==> config.mk <==
export PLATFORM = ihp-sg13g2
export DESIGN_NAME = i2c_slave_regfile
export DESIGN_NICKNAME = d
export VERILOG_FILES = /design/src/rtl/i2c_slave_regfile.sv
export SDC_FILE = /design/constraint.sdc
export NUM_CORES = 1
export LEC_CHECK = 0
export BUFFER_PORTS_ARGS = -buffer_cell sg13g2_buf_2
export CAP_MARGIN = 40
export CORE_MARGIN = 20
export CORE_UTILIZATION = 55
export DETAILED_ROUTE_END_ITERATION = 16
export GPL_ROUTABILITY_DRIVEN = 1
export PLACE_DENSITY_LB_ADDON = 0.25
export SETUP_SLACK_MARGIN = 0.15
export SLEW_MARGIN = 20
export SYNTH_ARGS = -nofsm -noshare
export SYNTH_HDL_FRONTEND = slang
export SYNTH_SLANG_ARGS = --single-unit
==> constraint.sdc <==
create_clock -name clk -period 4.3 [get_ports clk]
set_clock_uncertainty 0.2 [all_clocks]
set_input_delay 0.43 -clock clk [delete_from_list [all_inputs] [get_ports clk]]
set_output_delay 0.43 -clock clk [all_outputs]
set_load 0.03 [all_outputs]
==> src/rtl/i2c_slave_regfile.sv <==
`default_nettype none
// ============================================================================
// Module   : i2c_slave_regfile
// Brief    : Oversampled I2C target with glitch filter, START/repeated START/
//            STOP detection, device address match and burst access to an
//            external byte-wide register file through an auto-incrementing
//            register pointer. Optional clock stretching while read data loads.
// Revision : 1.0 - initial release
// ============================================================================
module i2c_slave_regfile #(
    parameter int                       ADDRESSLENGTH = 7,
    parameter logic [ADDRESSLENGTH-1:0] SLAVE_ADDR    = 7'h42,
    parameter int                       PTRW          = 4,
    parameter int                       FILTER        = 3,
    parameter int                       STRETCH       = 1
) (
    input  logic            clk,
    input  logic            rst_n,
    input  logic            scl_in,
    input  logic            sda_in,
    output logic            sda_oe,
    output logic            scl_oe,
    output logic [PTRW-1:0] reg_addr,
    output logic [7:0]      reg_wr_data,
    output logic            reg_wr_en,
    output logic            reg_rd_en,
    input  logic [7:0]      reg_rd_data,
    output logic            selected
);

    // Shift register must hold either the address+R/W word or one data byte
    localparam int c_sw = (ADDRESSLENGTH + 1 > 8) ? ADDRESSLENGTH + 1 : 8;
    localparam int c_fw = $clog2(FILTER + 1);
    localparam logic [c_fw-1:0] c_fmax      = c_fw'(FILTER - 1);
    localparam logic [3:0]      c_addr_bits = 4'(ADDRESSLENGTH + 1);
    localparam logic            c_stretch   = (STRETCH != 0);

    typedef enum logic [3:0] {
        S_IDLE, S_ADDR, S_ACK_ADDR, S_PTR, S_ACK_PTR,
        S_WRITE, S_ACK_WR, S_READ, S_MACK, S_WAIT
    } state_t;

    // Index 1 carries Scl, index 0 carries Sda
    logic [1:0]      r_sync1, r_sync2, r_filt, r_prev;
    logic [c_fw-1:0] r_fcnt [2];

    state_t          r_state, w_state_n;
    logic [3:0]      r_cnt, w_cnt_n;
    logic [c_sw-1:0] r_shift, w_shift_n;
    logic [PTRW-1:0] r_ptr, w_ptr_n;
    logic [7:0]      r_wr_data, w_wr_data_n;
    logic            r_sda_oe, w_sda_oe_n;
    logic            r_scl_oe, w_scl_oe_n;
    logic            r_sel, w_sel_n;
    logic            r_wr_en, w_wr_en_n;
    logic            r_rd_en, w_rd_en_n;
    logic            r_rw, w_rw_n;
    logic            r_mack, w_mack_n;
    logic            r_load, w_load_n;

    logic w_scl, w_sda, w_scl_rise, w_scl_fall, w_start, w_stop;
    logic [3:0] w_rx_len;

    // Synchronise pads, then accept a new level only after FILTER equal samples
    always_ff @(posedge clk or negedge rst_n) begin
        if (!rst_n) begin
            r_sync1   <= 2'b11;
            r_sync2   <= 2'b11;
            r_filt    <= 2'b11;
            r_prev    <= 2'b11;
            r_fcnt[0] <= '0;
            r_fcnt[1] <= '0;
        end else begin
            r_sync1 <= {scl_in, sda_in};
            r_sync2 <= r_sync1;
            r_prev  <= r_filt;
            for (int i = 0; i < 2; i++) begin
                if (r_sync2[i] == r_filt[i]) begin
                    r_fcnt[i] <= '0;
                end else if (r_fcnt[i] == c_fmax) begin
                    r_filt[i] <= r_sync2[i];
                    r_fcnt[i] <= '0;
                end else begin
                    r_fcnt[i] <= r_fcnt[i] + 1'b1;
                end
            end
        end
    end

    assign w_scl      = r_filt[1];
    assign w_sda      = r_filt[0];
    assign w_scl_rise = w_scl & ~r_prev[1];
    assign w_scl_fall = ~w_scl & r_prev[1];
    assign w_start    = w_scl & r_prev[1] & r_prev[0] & ~w_sda;
    assign w_stop     = w_scl & r_prev[1] & ~r_prev[0] & w_sda;
    assign w_rx_len   = (r_state == S_ADDR) ? c_addr_bits : 4'd8;

    // Protocol state and datapath registers
    always_ff @(posedge clk or negedge rst_n) begin
        if (!rst_n) begin
            r_state   <= S_IDLE;
            r_cnt     <= '0;
            r_shift   <= '0;
            r_ptr     <= '0;
            r_wr_data <= '0;
            r_sda_oe  <= 1'b0;
            r_scl_oe  <= 1'b0;
            r_sel     <= 1'b0;
            r_wr_en   <= 1'b0;
            r_rd_en   <= 1'b0;
            r_rw      <= 1'b0;
            r_mack    <= 1'b0;
            r_load    <= 1'b0;
        end else begin
            r_state   <= w_state_n;
            r_cnt     <= w_cnt_n;
            r_shift   <= w_shift_n;
            r_ptr     <= w_ptr_n;
            r_wr_data <= w_wr_data_n;
            r_sda_oe  <= w_sda_oe_n;
            r_scl_oe  <= w_scl_oe_n;
            r_sel     <= w_sel_n;
            r_wr_en   <= w_wr_en_n;
            r_rd_en   <= w_rd_en_n;
            r_rw      <= w_rw_n;
            r_mack    <= w_mack_n;
            r_load    <= w_load_n;
        end
    end

    // Next-state and output decode; bus conditions take priority over everything
    always_comb begin
        w_state_n   = r_state;
        w_cnt_n     = r_cnt;
        w_shift_n   = r_shift;
        w_ptr_n     = r_ptr;
        w_wr_data_n = r_wr_data;
        w_sda_oe_n  = r_sda_oe;
        w_scl_oe_n  = r_scl_oe;
        w_sel_n     = r_sel;
        w_wr_en_n   = 1'b0;
        w_rd_en_n   = 1'b0;
        w_rw_n      = r_rw;
        w_mack_n    = r_mack;
        // Read data is valid the cycle after the request, so load one cycle later
        w_load_n    = r_rd_en;
        if (w_start) begin
            w_state_n  = S_ADDR;
            w_cnt_n    = '0;
            w_sel_n    = 1'b0;
            w_sda_oe_n = 1'b0;
            w_scl_oe_n = 1'b0;
            w_load_n   = 1'b0;
        end else if (w_stop) begin
            w_state_n  = S_IDLE;
            w_sel_n    = 1'b0;
            w_sda_oe_n = 1'b0;
            w_scl_oe_n = 1'b0;
            w_load_n   = 1'b0;
        end else begin
            case (r_state)
                S_ADDR, S_PTR, S_WRITE: begin
                    if (w_scl_rise) begin
                        w_shift_n = {r_shift[c_sw-2:0], w_sda};
                        w_cnt_n   = r_cnt + 4'd1;
                    end else if (w_scl_fall && r_cnt == w_rx_len) begin
                        w_cnt_n = '0;
                        if (r_state == S_ADDR) begin
                            if (r_shift[ADDRESSLENGTH:1] == SLAVE_ADDR) begin
                                w_rw_n     = r_shift[0];
                                w_sel_n    = 1'b1;
                                w_sda_oe_n = 1'b1;
                                w_state_n  = S_ACK_ADDR;
                            end else begin
                                w_state_n = S_IDLE;
                            end
                        end else if (r_state == S_PTR) begin
                            w_ptr_n    = r_shift[PTRW-1:0];
                            w_sda_oe_n = 1'b1;
                            w_state_n  = S_ACK_PTR;
                        end else begin
                            w_wr_en_n   = 1'b1;
                            w_wr_data_n = r_shift[7:0];
                            w_sda_oe_n  = 1'b1;
                            w_state_n   = S_ACK_WR;
                        end
                    end
                end
                S_ACK_ADDR, S_ACK_PTR, S_ACK_WR: begin
                    if (w_scl_fall) begin
                        w_sda_oe_n = 1'b0;
                        w_cnt_n    = '0;
                        if (r_state == S_ACK_ADDR && r_rw) begin
                            w_rd_en_n  = 1'b1;
                            w_scl_oe_n = c_stretch;
                            w_state_n  = S_READ;
                        end else if (r_state == S_ACK_ADDR) begin
                            w_state_n = S_PTR;
                        end else begin
                            if (r_state == S_ACK_WR) begin
                                w_ptr_n = r_ptr + 1'b1;
                            end
                            w_state_n = S_WRITE;
                        end
                    end
                end
                S_READ: begin
                    if (r_load) begin
                        w_shift_n      = '0;
                        w_shift_n[7:0] = reg_rd_data;
                        w_sda_oe_n     = ~reg_rd_data[7];
                        w_scl_oe_n     = 1'b0;
                        w_cnt_n        = '0;
                    end else if (w_scl_rise) begin
                        w_cnt_n = r_cnt + 4'd1;
                    end else if (w_scl_fall) begin
                        if (r_cnt == 4'd8) begin
                            w_sda_oe_n = 1'b0;
                            w_state_n  = S_MACK;
                        end else begin
                            w_shift_n  = r_shift << 1;
                            w_sda_oe_n = ~r_shift[6];
                        end
                    end
                end
                S_MACK: begin
                    if (w_scl_rise) begin
                        w_mack_n = w_sda;
                    end else if (w_scl_fall) begin
                        if (!r_mack) begin
                            w_ptr_n    = r_ptr + 1'b1;
                            w_rd_en_n  = 1'b1;
                            w_scl_oe_n = c_stretch;
                            w_cnt_n    = '0;
                            w_state_n  = S_READ;
                        end else begin
                            w_state_n = S_WAIT;
                        end
                    end
                end
                default: begin
                end
            endcase
        end
    end

    assign sda_oe      = r_sda_oe;
    assign scl_oe      = r_scl_oe;
    assign reg_addr    = r_ptr;
    assign reg_wr_data = r_wr_data;
    assign reg_wr_en   = r_wr_en;
    assign reg_rd_en   = r_rd_en;
    assign selected    = r_sel;

endmodule
`default_nettype wire

Word level (Yosys, flattened, before mapping)
Cells that the tools add are included.
- add/subtract/negate cells: 4
- equality and inequality tests: 52
- multiplexer cells: 95
- bitwise operators: 20
- reduce and logical (&&, ||, !) cells: 26
- operators with widths (cell ; number):
    $mux W4 ; 34
    $ne A4 B4 Y1 const B ; 14
    $mux W1 ; 41
    $mux W8 ; 5
    $reduce_and A7 Y1 ; 5
    $pmux W4 S4 ; 2
    $ne A2 B2 Y1 const B ; 13
    $ne A3 B3 Y1 const B ; 7
    $eq A4 B3 Y1 const B ; 4
    $pmux W8 S2 ; 1
    $ne A5 B5 Y1 const B ; 3
    $reduce_bool A3 Y1 ; 5
    $reduce_bool A5 Y1 ; 3
    $reduce_and A14 Y1 ; 1
    $not A1 Y1 ; 13
    $mux W2 ; 6
    $pmux W4 S3 ; 1
    $reduce_and A10 Y1 ; 1
    $add A4 B1 Y4 const B ; 2
    $eq A4 B2 Y1 const B ; 2
    $eq A4 B4 Y1 const B ; 2
    $reduce_and A8 Y1 ; 1
    $and A1 B1 Y1 ; 7
    $eq A7 B7 Y1 const B ; 1
    other kinds (15) ; 23
- register bits: 48
- input port bits: 12
- output and inout port bits: 17
- logic and storage cells: 217

Depth between registers and ports, before layout
Gate-level depths: netlist of run 1.
- depth in word-level cells: 8
- depth in mapped cells: 9
- gate-level depth less buffers: 6

Worst setup path after synthesis of run 1
No wires, ideal clock.
- path type: register to register
- start point: register r_filt[1]
- end point: register r_cnt[3]
- library setup time: 0.119 ns
- arrival: 1.236 ns
- required time: 3.981 ns
- path slack: 2.746 ns
- cell stages (with the launch flop): 9
- buffers on the path: 2
- cells stage by stage: dfrbpq_1 buf_16 nor2b_2 nand3_1 buf_4 a221oi_1 a221oi_1 a21o_1 a21o_1
- longest elaborated chain between the ends: 5
- RTL lines (what ; RTL line ; source):
    start: declaration ; 44 ; logic [1:0] r_sync1, r_sync2, r_filt, r_prev;
    start signal: indexed assignment ; 81 ; r_filt[i] <= r_sync2[i];
    $and A1 B1 Y1 (tied with other cells) ; 94, 95 ;
    $and A1 B1 Y1 (tied with other cells) (2 in series) ; 94 ; assign w_start = w_scl & r_prev[1] & r_prev[0] & ~w_sda;
    $ne A4 B4 Y1 (no source line) (tied with other cells) ; - ;
    $reduce_and A8 Y1 (no source line) or $mux W4 (tied branches) ; - ;
    end signal: assignment ; 116 ; r_cnt <= w_cnt_n;
    end: declaration ; 48 ; logic [3:0] r_cnt, w_cnt_n;
Parallel ways exist; a longest one is shown, timed or not. The select of a mux whose other input is x is not followed.
A chain may end at the register's enable or synchronous reset.

Worst setup path in the final report of run 1
- start point: register r_state[0]
- end point: register r_shift[7]
- longest elaborated chain between the ends: 4
- RTL lines (what ; RTL line ; source):
    start: declaration ; 47 ; state_t r_state, w_state_n;
    start signal: assignment ; 115 ; r_state <= w_state_n;
    $eq A4 B1 Y1 (tied with other cells) ; 161 ; case (r_state)
    $reduce_or A3 Y1 ; 161 ;
    $ne A2 B2 Y1 (no source line) or $reduce_bool A2 Y1 (tied branches) ; - ;
    $reduce_and A7 Y1 (no source line) ; - ;
    end signal: assignment ; 117 ; r_shift <= w_shift_n;
    end: declaration ; 49 ; logic [c_sw-1:0] r_shift, w_shift_n;
Parallel ways exist; a longest one is shown, timed or not.

==> out/metrics.csv, run 1 <==
stage,metric,value,unit
status,status,finished clean,
global_routing,grt_use_total,0.06419,
global_routing,grt_pass1_vias,2097,
clock_network,clock_sinks,48,
clock_network,cts_tree,built,
finish,syn_to_final_growth,6.587,%
sta,setup_viol_count_final,0,
die,start_util,0.5879,
clock_network,cts_max_level,3,
critical_path,crit_fanout,8,
die,dieArea,17570,um2
logic_synthesis,yosys-top-cells-area,"dfrbpq_1 50%, mux2_1 11%, o21ai_1 5.0%, nand3_1 3.3%, nand2_1 3.1%",
clock_network,cts-buffers-inserted,9,
clock_network,cts.path.max_buffers,2,
die,num_rows,23,
power_and_ir_drop,p_per_area,248.3,nW/um2
finish,nets,319,
finish,post-route-util,0.6266,
power_and_ir_drop,ir_worst_vdd,0.002334,V
power_and_ir_drop,leakage,0.2090,uW
logic_synthesis,synth_mux_area_frac,0.1121,
logic_synthesis,synthTopCellsByCount,"48 x dfrbpq_1, 28 x mux2_1, 26 x o21ai_1, 20 x nand2_1, 17 x nand3_1",
sta,hold_viol,0,
drt,ant_nets,0,
logic_synthesis,synthDistinctLibCells,33,
critical_path,timing_worst_setup_path_type,reg2reg,
clock_network,cts-root-buf,buf_4,
flow_run,max_cap_viol_count,0,
finish,fin_area,5020,um2
logic_synthesis,syn_avg_cell_area,17.84,um2
logic_synthesis,yosys.area.top_type_share,0.4992,
sta,tns,0,ns
global_routing,grt_max_degree,9,
placement,portBuffers,28,
logic_synthesis,ys_ff_latch,48,
finish,layout-drive-gt1-share,0.1574,
placement,placed_cell_area,4890,um2
sta,fmax,513.1,MHz
logic_synthesis,synth_xor_area_frac,0.009245,
logic_synthesis,yosysSeqAreaShare,0.4992,
sta,rsz0062_at_grt,false,
die,taps,0,
global_routing,grt_pass1_wl,12.91,mm
drt,first_pass_iters,4,
clock_network,clkLatencyLatePin,0.23,ns
power_and_ir_drop,power,1246,uW
die,die_w,132.5,um
sta,whs,0.002389,ns
sta,period_needed,1.949,ns
logic_synthesis,synth_flop_cell,dfrbpq_1,
logic_synthesis,synth-compound-area-share,0.1202,
drt,routed_wl,7.942,mm
global_routing,grt_overflow_total,0,
logic_synthesis,syn_inst,264,
global_routing,antenna_found_initial,0,
logic_synthesis,syn-num-nets,276,
critical_path,cp-start-kind,flop,
clock_network,hold_buffers,0,
die,core,8012,um2
finish,diodes,0,
sta,slew_headroom,0.7820,
critical_path,worstPathRequired,4.21,ns
critical_path,arrival,1.86,ns
clock_network,clkTransAtPathRegs,0.05,ns
logic_synthesis,synth_comb_area_leader,simple AND/OR/NAND/NOR gates,
drt,viasPerCell,6.646,
clock_network,cts_setup_buffers,0,
logic_synthesis,synth_area,4710,um2
clock_network,cts_resized,0,
sta,worst_slew_pin_slew,0.5465,ns
sta,fin_crit_sh,0.4533,
drt,wl_per_cell,26.04,um
sta,drv_fanout,0,
sta,drv_slew,0,
placement,gp_congestion,0.4758,
drt,vias,2027,
critical_path,endpoint_kind,flop,
logic_synthesis,yosys.area_share.simple,0.2030,
logic_synthesis,yosysMostFrequentCell,dfrbpq_1,
logic_synthesis,ys_warn_count,1,
die,chipHeight,132.5,um
drt,drt_iter0_markers,111,
die,io_pins,29,
placement,dp_hpwl,6.078,mm
drt,drc,0,
logic_synthesis,yosysTopAreaCell,dfrbpq_1,
worst_hold_path,hold_path.class,reg2reg,
==> worst max-delay path, stage by stage, from the launching register on <==
cell and delay [ns]:
dfrbpq_1 0.23, buf_1 0.20, nand2_2 0.16, nor3_1 0.26
inv_1 0.08, o21ai_1 0.45, mux2_1 0.27
==> logic make-up (layout without fill, tap and decap cells) <==
logic type      after synthesis  in the layout
compound gates               55             55
simple gates                103            103
flops                        48             48
xor+xnor                      3              3
buf+inv                      26             67
mux                          29             29
==> layout make-up <==
| cell class | count | area [um2] |
|---|---|---|
| fillers | 420 | 2992 |
| clock buffers | 9 | 130.6 |
| repair buffers | 43 | 362.9 |
| flip-flops and latches | 48 | 2351 |
| inverters | 15 | 81.65 |
| multi-input cells | 190 | 2094 |
==> metrics by stage <==
stage          worst slack, ns  cells
2_1_floorplan            2.746    264
3_3_place_gp             2.301    296
3_5_place_dp             2.370    296
4_1_cts                  2.345    305
5_1_grt                  2.194    305
6_report                 2.351    305
==> report_power, final <==
part	internal, uW	switching [uW]
sequential	715	55.3
combinational	143	164
clock	76.9	92.4
total	935	311
==> flip-flops by register name (all words and copies together) (netlist names) <==
signal	count
reg_wr_data	8
selected	1
r_rw	1
reg_addr	4
r_sync2	2
r_shift	8
scl_oe	1
r_load	1
r_prev	2
sda_oe	1
r_cnt	4
reg_rd_en	1
r_mack	1
r_filt	2
r_sync1	2
reg_wr_en	1
r_fcnt	4
r_state	4
==> routing by layer <==
metal,track usage,wire (um),part of all wire,vias to the layer above
Metal5,0,0,0,-
Metal4,0,317,0.040,0
Metal3,0.1006,3469,0.44,61
Metal2,0.1642,4155,0.52,915
Metal1,-,-,-,1051
==> worst paths after layout <==
kind / startpoint / to / slack (ns) / cells past startpoint
min reg2reg: r_sync1[0]$_DFF_PN1_ / r_sync2[0]$_DFF_PN1_ / 0.002 / 0
min: r_sync1[0]$_DFF_PN1_ / r_sync2[0]$_DFF_PN1_ / 0.002 / 0
max in group asynchronous: rst_n / sda_oe$_DFFE_PN0P_ / 2.79 / 5
min in group asynchronous: rst_n / reg_wr_data[6]$_DFFE_PN0P_ / 0.24 / 1
max: r_state[0]$_DFFE_PN0P_ / r_shift[7]$_DFFE_PN0P_ / 2.35 / 6
max reg2reg: r_state[0]$_DFFE_PN0P_ / r_shift[7]$_DFFE_PN0P_ / 2.35 / 6
==> layout by cell type (no fill, tap or decap), types with 4 or more instances in the layout <==
cell type  count
dfrbpq_1      48
mux2_1        28
buf_2         28
o21ai_1       26
nand2_1       20
nand3_1       17
inv_1         15
buf_1         15
nor2_1        13
a21oi_1       12
buf_4          9
nor3_1         8
and2_1         8
a221oi_1       7
nand2b_1       6
nor2b_1        6
a21o_1         6
nor2b_2        4
and3_1         4
a22oi_1        4
Note: power is estimated with default switching activity, not from simulation.
==> run 2: changes to the inputs <==
--- a/config.mk
+++ b/config.mk
@@ -8,7 +8,7 @@
 export BUFFER_PORTS_ARGS = -buffer_cell sg13g2_buf_2
 export CAP_MARGIN = 40
 export CORE_MARGIN = 20
-export CORE_UTILIZATION = 55
+export CORE_UTILIZATION = 53
 export DETAILED_ROUTE_END_ITERATION = 16
 export GPL_ROUTABILITY_DRIVEN = 1
 export PLACE_DENSITY_LB_ADDON = 0.25
==> constraint.sdc (replaced) <==
create_clock -name clk -period 1.78 [get_ports clk]
set_clock_uncertainty 0.2 [all_clocks]
set_input_delay 0.178 -clock clk [delete_from_list [all_inputs] [get_ports clk]]
set_output_delay 0.178 -clock clk [all_outputs]
set_load 0.03 [all_outputs]
==> out/metrics.csv, run 2 (synthesized netlist as in run 1, its figures left out) <==
stage,metric,value,unit,change
status,status,finished clean,,unchanged
clock_network,cts-root-buf,buf_4,,unchanged
critical_path,r2r_setup_slack,0.22,ns,was 2.35 ns
drt,ant_nets,0,,unchanged
clock_network,cts_tree,built,,unchanged
die,chipHeight,134.3,um,was 132.5 um
critical_path,endpoint_kind,flop,,unchanged
placement,portBuffers,28,,unchanged
drt,viasPerCell,6.393,,was 6.646
critical_path,slowest_stage,dfrbpq_1,,was o21ai_1
clock_network,clock_sinks,48,,unchanged
die,core,8535,um2,was 8012 um2
sta,drv_slew,0,,unchanged
critical_path,slowest_delay,0.25,ns,was 0.45 ns
drt,wl_metal2,4.082,mm,was 4.155 mm
placement,gp_congestion,0.4811,,was 0.4758
power_and_ir_drop,ir_worst_vdd,0.005853,V,was 0.002334 V
sta,fmax,639.4,MHz,was 513.1 MHz
die,dieArea,18030,um2,was 17570 um2
sta,slew_headroom,0.8865,,was 0.7820
drt,vias,2084,,was 2027
global_routing,grt_max_degree,9,,unchanged
die,start_util,0.5519,,was 0.5879
drt,first_pass_iters,4,,unchanged
die,num_rows,24,,was 23
clock_network,cts_max_level,3,,unchanged
global_routing,grt_pass1_wl,12.95,mm,was 12.91 mm
drt,routed_wl,8.030,mm,was 7.942 mm
sta,period_needed,1.564,ns,was 1.949 ns
global_routing,grt_pass1_vias,2157,,was 2097
global_routing,grt_overflow_total,0,,unchanged
finish,mostFrequentLayoutCell,dfrbpq_1,,unchanged
clock_network,clkLatencyLatePin,0.23,ns,about the same
power_and_ir_drop,p_per_area,585.2,nW/um2,was 248.3 nW/um2
drt,wl_per_cell,24.63,um,was 26.04 um
clock_network,clkTransAtPathRegs,0.05,ns,about the same
sta,whs,0.00006212,ns,was 0.002389 ns
critical_path,arrival,1.49,ns,was 1.86 ns
finish,diodes,0,,unchanged
global_routing,antenna_found_initial,0,,unchanged
sta,fin_crit_sh,0.8787,,was 0.4533
finish,layout-drive-gt1-share,0.1871,,was 0.1574
critical_path,cp-start-kind,flop,,unchanged
clock_network,cts.path.max_buffers,2,,unchanged
finish,final_cell_mix,"46 x dfrbpq_1, 36 x buf_2, 28 x mux2_1",,"was 48 x dfrbpq_1, 28 x mux2_1, 28 x buf_2"
critical_path,path_cells,nor2b_2 > nand3b_1 > a221oi_1 > a221oi_1 > buf_2 > a21o_1 > a21o_1,,was buf_1 > nand2_2 > nor3_1 > inv_1 > o21ai_1 > mux2_1
sta,drv_fanout,0,,unchanged
sta,tns,0,ns,unchanged
die,die_w,134.3,um,was 132.5 um
drt,route.metal4.wl,304,um,was 317 um
power_and_ir_drop,leakage,0.2342,uW,was 0.2090 uW
placement,dp_hpwl,6.068,mm,was 6.078 mm
global_routing,grt_use_total,0.06451,,was 0.06419
critical_path,worstPathRequired,1.70,ns,was 4.21 ns
flow_run,max_cap_viol_count,0,,unchanged
finish,nets,340,,was 319
finish,syn_to_final_growth,11.09,%,was 6.587%
drt,route.metal3.wl,3.613,mm,was 3.469 mm
critical_path,timing_worst_setup_path_type,reg2reg,,unchanged
sta,worst_slew_pin_slew,0.2846,ns,was 0.5465 ns
drt,drc,0,,unchanged
drt,drt_iter0_markers,172,,was 111
die,taps,0,,unchanged
worst_hold_path,hold_path.class,reg2reg,,unchanged
die,io_pins,29,,unchanged
sta,rsz0062_at_grt,false,,unchanged
critical_path,crit_fanout,7,,was 8
clock_network,cts-buffers-inserted,9,,unchanged
sta,hold_viol,0,,unchanged
sta,setup_viol_count_final,0,,unchanged
-- run 2: cell count changes in the layout (fill, tap and decap cells not counted) --
cell and delta:
dfrbpq_2 +2, buf_1 +10, nor3_1 -1, buf_2 +8, nor3_2 +1, a21oi_1 -1
dlygate4sd3_1 +3, dfrbpq_1 -2, and4_1 -1, and4_2 +1, a21oi_2 +1
-- run 2: critical path: cells and delay by family, from the launching register on --
kind                   cells  cell delay, ns
AND/OR/NAND/NOR            2            0.33
flip-flops                 1            0.25
AO/OA/AOI/OAI              4            0.56
buffers and inverters      1            0.12
-- run 2: repair_timing --
action	in CTS	in global routing
setup endpoints to repair	11	13
setup buffers	3	5
hold buffers	3	0
endpoints found under the hold margin	4	0
pin swaps	2	3
gates resized for setup	1	7
-- run 2: routing by layer --
metal / global-route usage / vias to the layer above / part of all wire
Metal2: 0.1567 / 938 / 0.51
Metal4: 0.002124 / 2 / 0.038
Metal1: - / 1092 / -
Metal5: 0 / - / 0.0036
Metal3: 0.1057 / 52 / 0.45
-- run 2: final cells by class --
class / count / area (um2)
Clock buffer: 9 / 130.6
Fill cell: 438 / 3302
Timing Repair Buffer: 64 / 557.0
Multi-Input combinational cell: 190 / 2108
Inverter: 15 / 81.65
Sequential cell: 48 / 2355
-- run 2: final timing paths --
path | from | to | depth (start not counted)
hold reg to reg | r_sync1[1]$_DFF_PN1_ | r_sync2[1]$_DFF_PN1_ | 0
setup / recovery | r_state[3]$_DFFE_PN0P_ | r_cnt[3]$_DFFE_PN0P_ | 7
hold / removal | r_sync1[1]$_DFF_PN1_ | r_sync2[1]$_DFF_PN1_ | 0
max in group asynchronous | rst_n | r_mack$_DFFE_PN0P_ | 4
setup reg to reg | r_state[3]$_DFFE_PN0P_ | r_cnt[3]$_DFFE_PN0P_ | 7
min in group asynchronous | rst_n | r_shift[0]$_DFFE_PN0P_ | 2
-- run 2: metrics by stage --
stage	total power (uW)	setup WS, ns	cells	cell area, um2	util
global placement	2617	0.1582	306	4968	0.5821
CTS	3036	0.1516	321	5178	0.6067
finish	3062	0.2160	326	5233	0.6131
floorplan	2467	0.2256	264	4710	-
detailed placement	2620	0.1425	306	4968	0.5821
global route	3214	0.1555	326	5233	0.6131
-- run 2: power breakdown --
part           switching, uW  total (uW)  internal, uW
Combinational            391         773           382
Sequential               154        1880          1730
Clock                    220         406           186
==> run 3: changes to the inputs <==
--- a/config.mk
+++ b/config.mk
@@ -9,8 +9,10 @@
 export CAP_MARGIN = 40
 export CORE_MARGIN = 20
 export CORE_UTILIZATION = 53
+export CTS_CLUSTER_SIZE = 8
 export DETAILED_ROUTE_END_ITERATION = 16
 export GPL_ROUTABILITY_DRIVEN = 1
+export GPL_TIMING_DRIVEN = 0
 export PLACE_DENSITY_LB_ADDON = 0.25
 export SETUP_SLACK_MARGIN = 0.15
 export SLEW_MARGIN = 20
==> out/metrics.csv, run 3 (synthesized netlist as in run 1, its figures left out) <==
stage,metric,value,unit,change
sta,fin_crit_sh,0.9334,,was 0.8787
worst_hold_path,hold_path.class,reg2reg,,unchanged
global_routing,grt_pass1_vias,2120,,was 2157
finish,diodes,0,,unchanged
critical_path,timing_worst_setup_path_type,reg2reg,,unchanged
critical_path,r2r_setup_slack,0.12,ns,was 0.22 ns
drt,viasPerCell,6.461,,was 6.393
critical_path,cp-start-kind,flop,,unchanged
critical_path,endpoint,r_cnt[3]$_DFFE_PN0P_,,unchanged
sta,worst_slew_pin_slew,0.3001,ns,was 0.2846 ns
critical_path,path_cells,buf_16 > buf_16 > buf_1 > nand2b_2 > and3_1 > a221oi_1 > a221oi_1 > buf_2 > a21o_1 > a21o_1,,was nor2b_2 > nand3b_1 > a221oi_1 > a221oi_1 > buf_2 > a21o_1 > a21o_1
finish,layout-drive-gt1-share,0.2303,,was 0.1871
placement,gp_congestion,0.4780,,was 0.4811
sta,rsz0062_at_grt,true,,was false
critical_path,endpoint_kind,flop,,unchanged
placement,dp_cells,308,,was 306
die,num_rows,24,,unchanged
sta,slew_headroom,0.8803,,was 0.8865
drt,vias,2300,,was 2084
critical_path,crit_path_start,r_filt[1]$_DFFE_PN1P_,,was r_state[3]$_DFFE_PN0P_
global_routing,grt_use_total,0.06685,,was 0.06451
die,start_util,0.5519,,unchanged
critical_path,slowest_delay,0.21,ns,was 0.25 ns
clock_network,clock_sinks,48,,unchanged
clock_network,cts_tree,built,,unchanged
die,chipHeight,134.3,um,unchanged
drt,ant_nets,0,,unchanged
power_and_ir_drop,power,3257,uW,was 3062 uW
global_routing,antenna_found_initial,0,,unchanged
sta,setup_viol_count_final,0,,unchanged
power_and_ir_drop,p_per_area,572.8,nW/um2,was 585.2 nW/um2
finish,multi_input_area,2139,um2,was 2108 um2
placement,portBuffers,28,,unchanged
critical_path,reg2reg_to,r_cnt[3]$_DFFE_PN0P_,,unchanged
finish,mostFrequentLayoutCell,dfrbpq_1,,unchanged
status,violations,negative hold slack,,
drt,drt_iter0_markers,193,,was 172
clock_network,cts.path.max_buffers,2,,unchanged
drt,routed_wl,8.860,mm,was 8.030 mm
critical_path,slowest_stage,dfrbpq_2,,was dfrbpq_1
critical_path,arrival,1.58,ns,was 1.49 ns
clock_network,clkLatencyLatePin,0.23,ns,about the same
global_routing,grt_max_degree,9,,unchanged
placement,placed_cell_area,5080,um2,was 4968 um2
sta,whs,-0.001495,ns,was 0.00006212 ns
finish,final_cell_mix,"46 x dfrbpq_1, 40 x buf_2, 40 x buf_1",,"was 46 x dfrbpq_1, 36 x buf_2, 28 x mux2_1"
die,die_w,134.3,um,unchanged
finish,finalNonFillerCells,356,,was 326
global_routing,grt_overflow_total,0,,unchanged
clock_network,cts-root-buf,buf_4,,unchanged
flow_run,max_cap_viol_count,0,,unchanged
critical_path,crit_cells,10,,was 7
clock_network,cts-buffers-inserted,9,,unchanged
finish,regArea,2355,um2,unchanged
drt,drc,0,,unchanged
finish,nets,370,,was 340
global_routing,grt_pass1_wl,13.41,mm,was 12.95 mm
die,io_pins,29,,unchanged
power_and_ir_drop,ir_worst_vdd,0.007216,V,was 0.005853 V
sta,fmax,601.9,MHz,was 639.4 MHz
drt,wl_per_cell,24.89,um,was 24.63 um
sta,drv_slew,0,,unchanged
sta,hold_viol,2,,was 0
sta,period_needed,1.661,ns,was 1.564 ns
power_and_ir_drop,leakage,0.2196,uW,was 0.2342 uW
critical_path,crit_fanout,5,,was 7
critical_path,cp_num_buf_inv,4,,was 1
placement,dp_hpwl,6.353,mm,was 6.068 mm
critical_path,rr_worst_depth,10,,was 7
critical_path,cp_top_family,compound AO/OA/AOI/OAI gates,,unchanged
die,taps,0,,unchanged
finish,fin_area,5686,um2,was 5233 um2
sta,drv_fanout,0,,unchanged
status,status,finished with violations,,was finished clean
finish,syn_to_final_growth,20.72,%,was 11.09%
clock_network,clkTransAtPathRegs,0.05,ns,about the same
die,dieArea,18030,um2,unchanged
drt,first_pass_iters,4,,unchanged
critical_path,rr_startpoint,r_filt[1]$_DFFE_PN1P_,,was r_state[3]$_DFFE_PN0P_
critical_path,worstPathRequired,1.70,ns,about the same
clock_network,cts_max_level,3,,unchanged
finish,fill_cells,395,,was 438
die,core,8535,um2,unchanged
[run 3: cell types whose count changed in the layout (fill, tap and decap cells not counted), sizes merged]
cell / before / now
dlygate4sd3: 3 / 2
buf: 70 / 101
[run 3: worst min path at each step]
stage | start | to | slack (ns) | depth (start not counted)
after global routing | reg_rd_data[6] | r_shift[6]$_DFFE_PN0P_ | 0.003 | 3
after floorplan | r_sync1[0]$_DFF_PN1_ | r_sync2[0]$_DFF_PN1_ | -0.02 | 0
after CTS | r_sync1[0]$_DFF_PN1_ | r_sync2[0]$_DFF_PN1_ | 0.0005 | 0
final | r_sync1[0]$_DFF_PN1_ | r_sync2[0]$_DFF_PN1_ | -0.001 | 0
after detailed placement | r_sync1[0]$_DFF_PN1_ | r_sync2[0]$_DFF_PN1_ | -0.01 | 0
after global placement | r_sync1[0]$_DFF_PN1_ | r_sync2[0]$_DFF_PN1_ | -0.01 | 0
[run 3: final cells by class]
cell class / instances / area share
plain buffers: 11 / 0.03287
inverters: 15 / 0.01436
repair buffers: 83 / 0.1394
multi-input cells: 190 / 0.3762
clock buffers: 9 / 0.02297
flip-flops and latches: 48 / 0.4142
[run 3: routing by layer]
| layer | wire length, um | global-route usage |
|---|---|---|
| Metal2 | 4483 | 0.1787 |
| Metal3 | 3596 | 0.09893 |
| Metal4 | 755 | 0 |
| Metal5 | 25 | 0 |
[run 3: power by group]
part           internal, uW  switching [uW]
combinational           518             468
clock                   186             222
sequential             1730             133
[run 3: what timing repair did]
item / in CTS / in global routing
endpoints found under the hold margin: 2 / 0
pin swaps: 4 / 11
hold buffers: 2 / 0
resized for setup: 16 / 14
endpoints found under the setup margin: 30 / 29
setup buffers: 15 / 22
[run 3: per-stage QoR]
stage | setup TNS, ns | setup WS, ns | util
after floorplan | 0 | 0.2256 | -
after global placement | -0.01547 | -0.01547 | 0.5816
after CTS | 0 | 0.1587 | 0.6352
after global routing | 0 | 0.03138 | 0.6662
final | 0 | 0.1186 | 0.6662
after detailed placement | -1.311 | -0.2298 | 0.5952
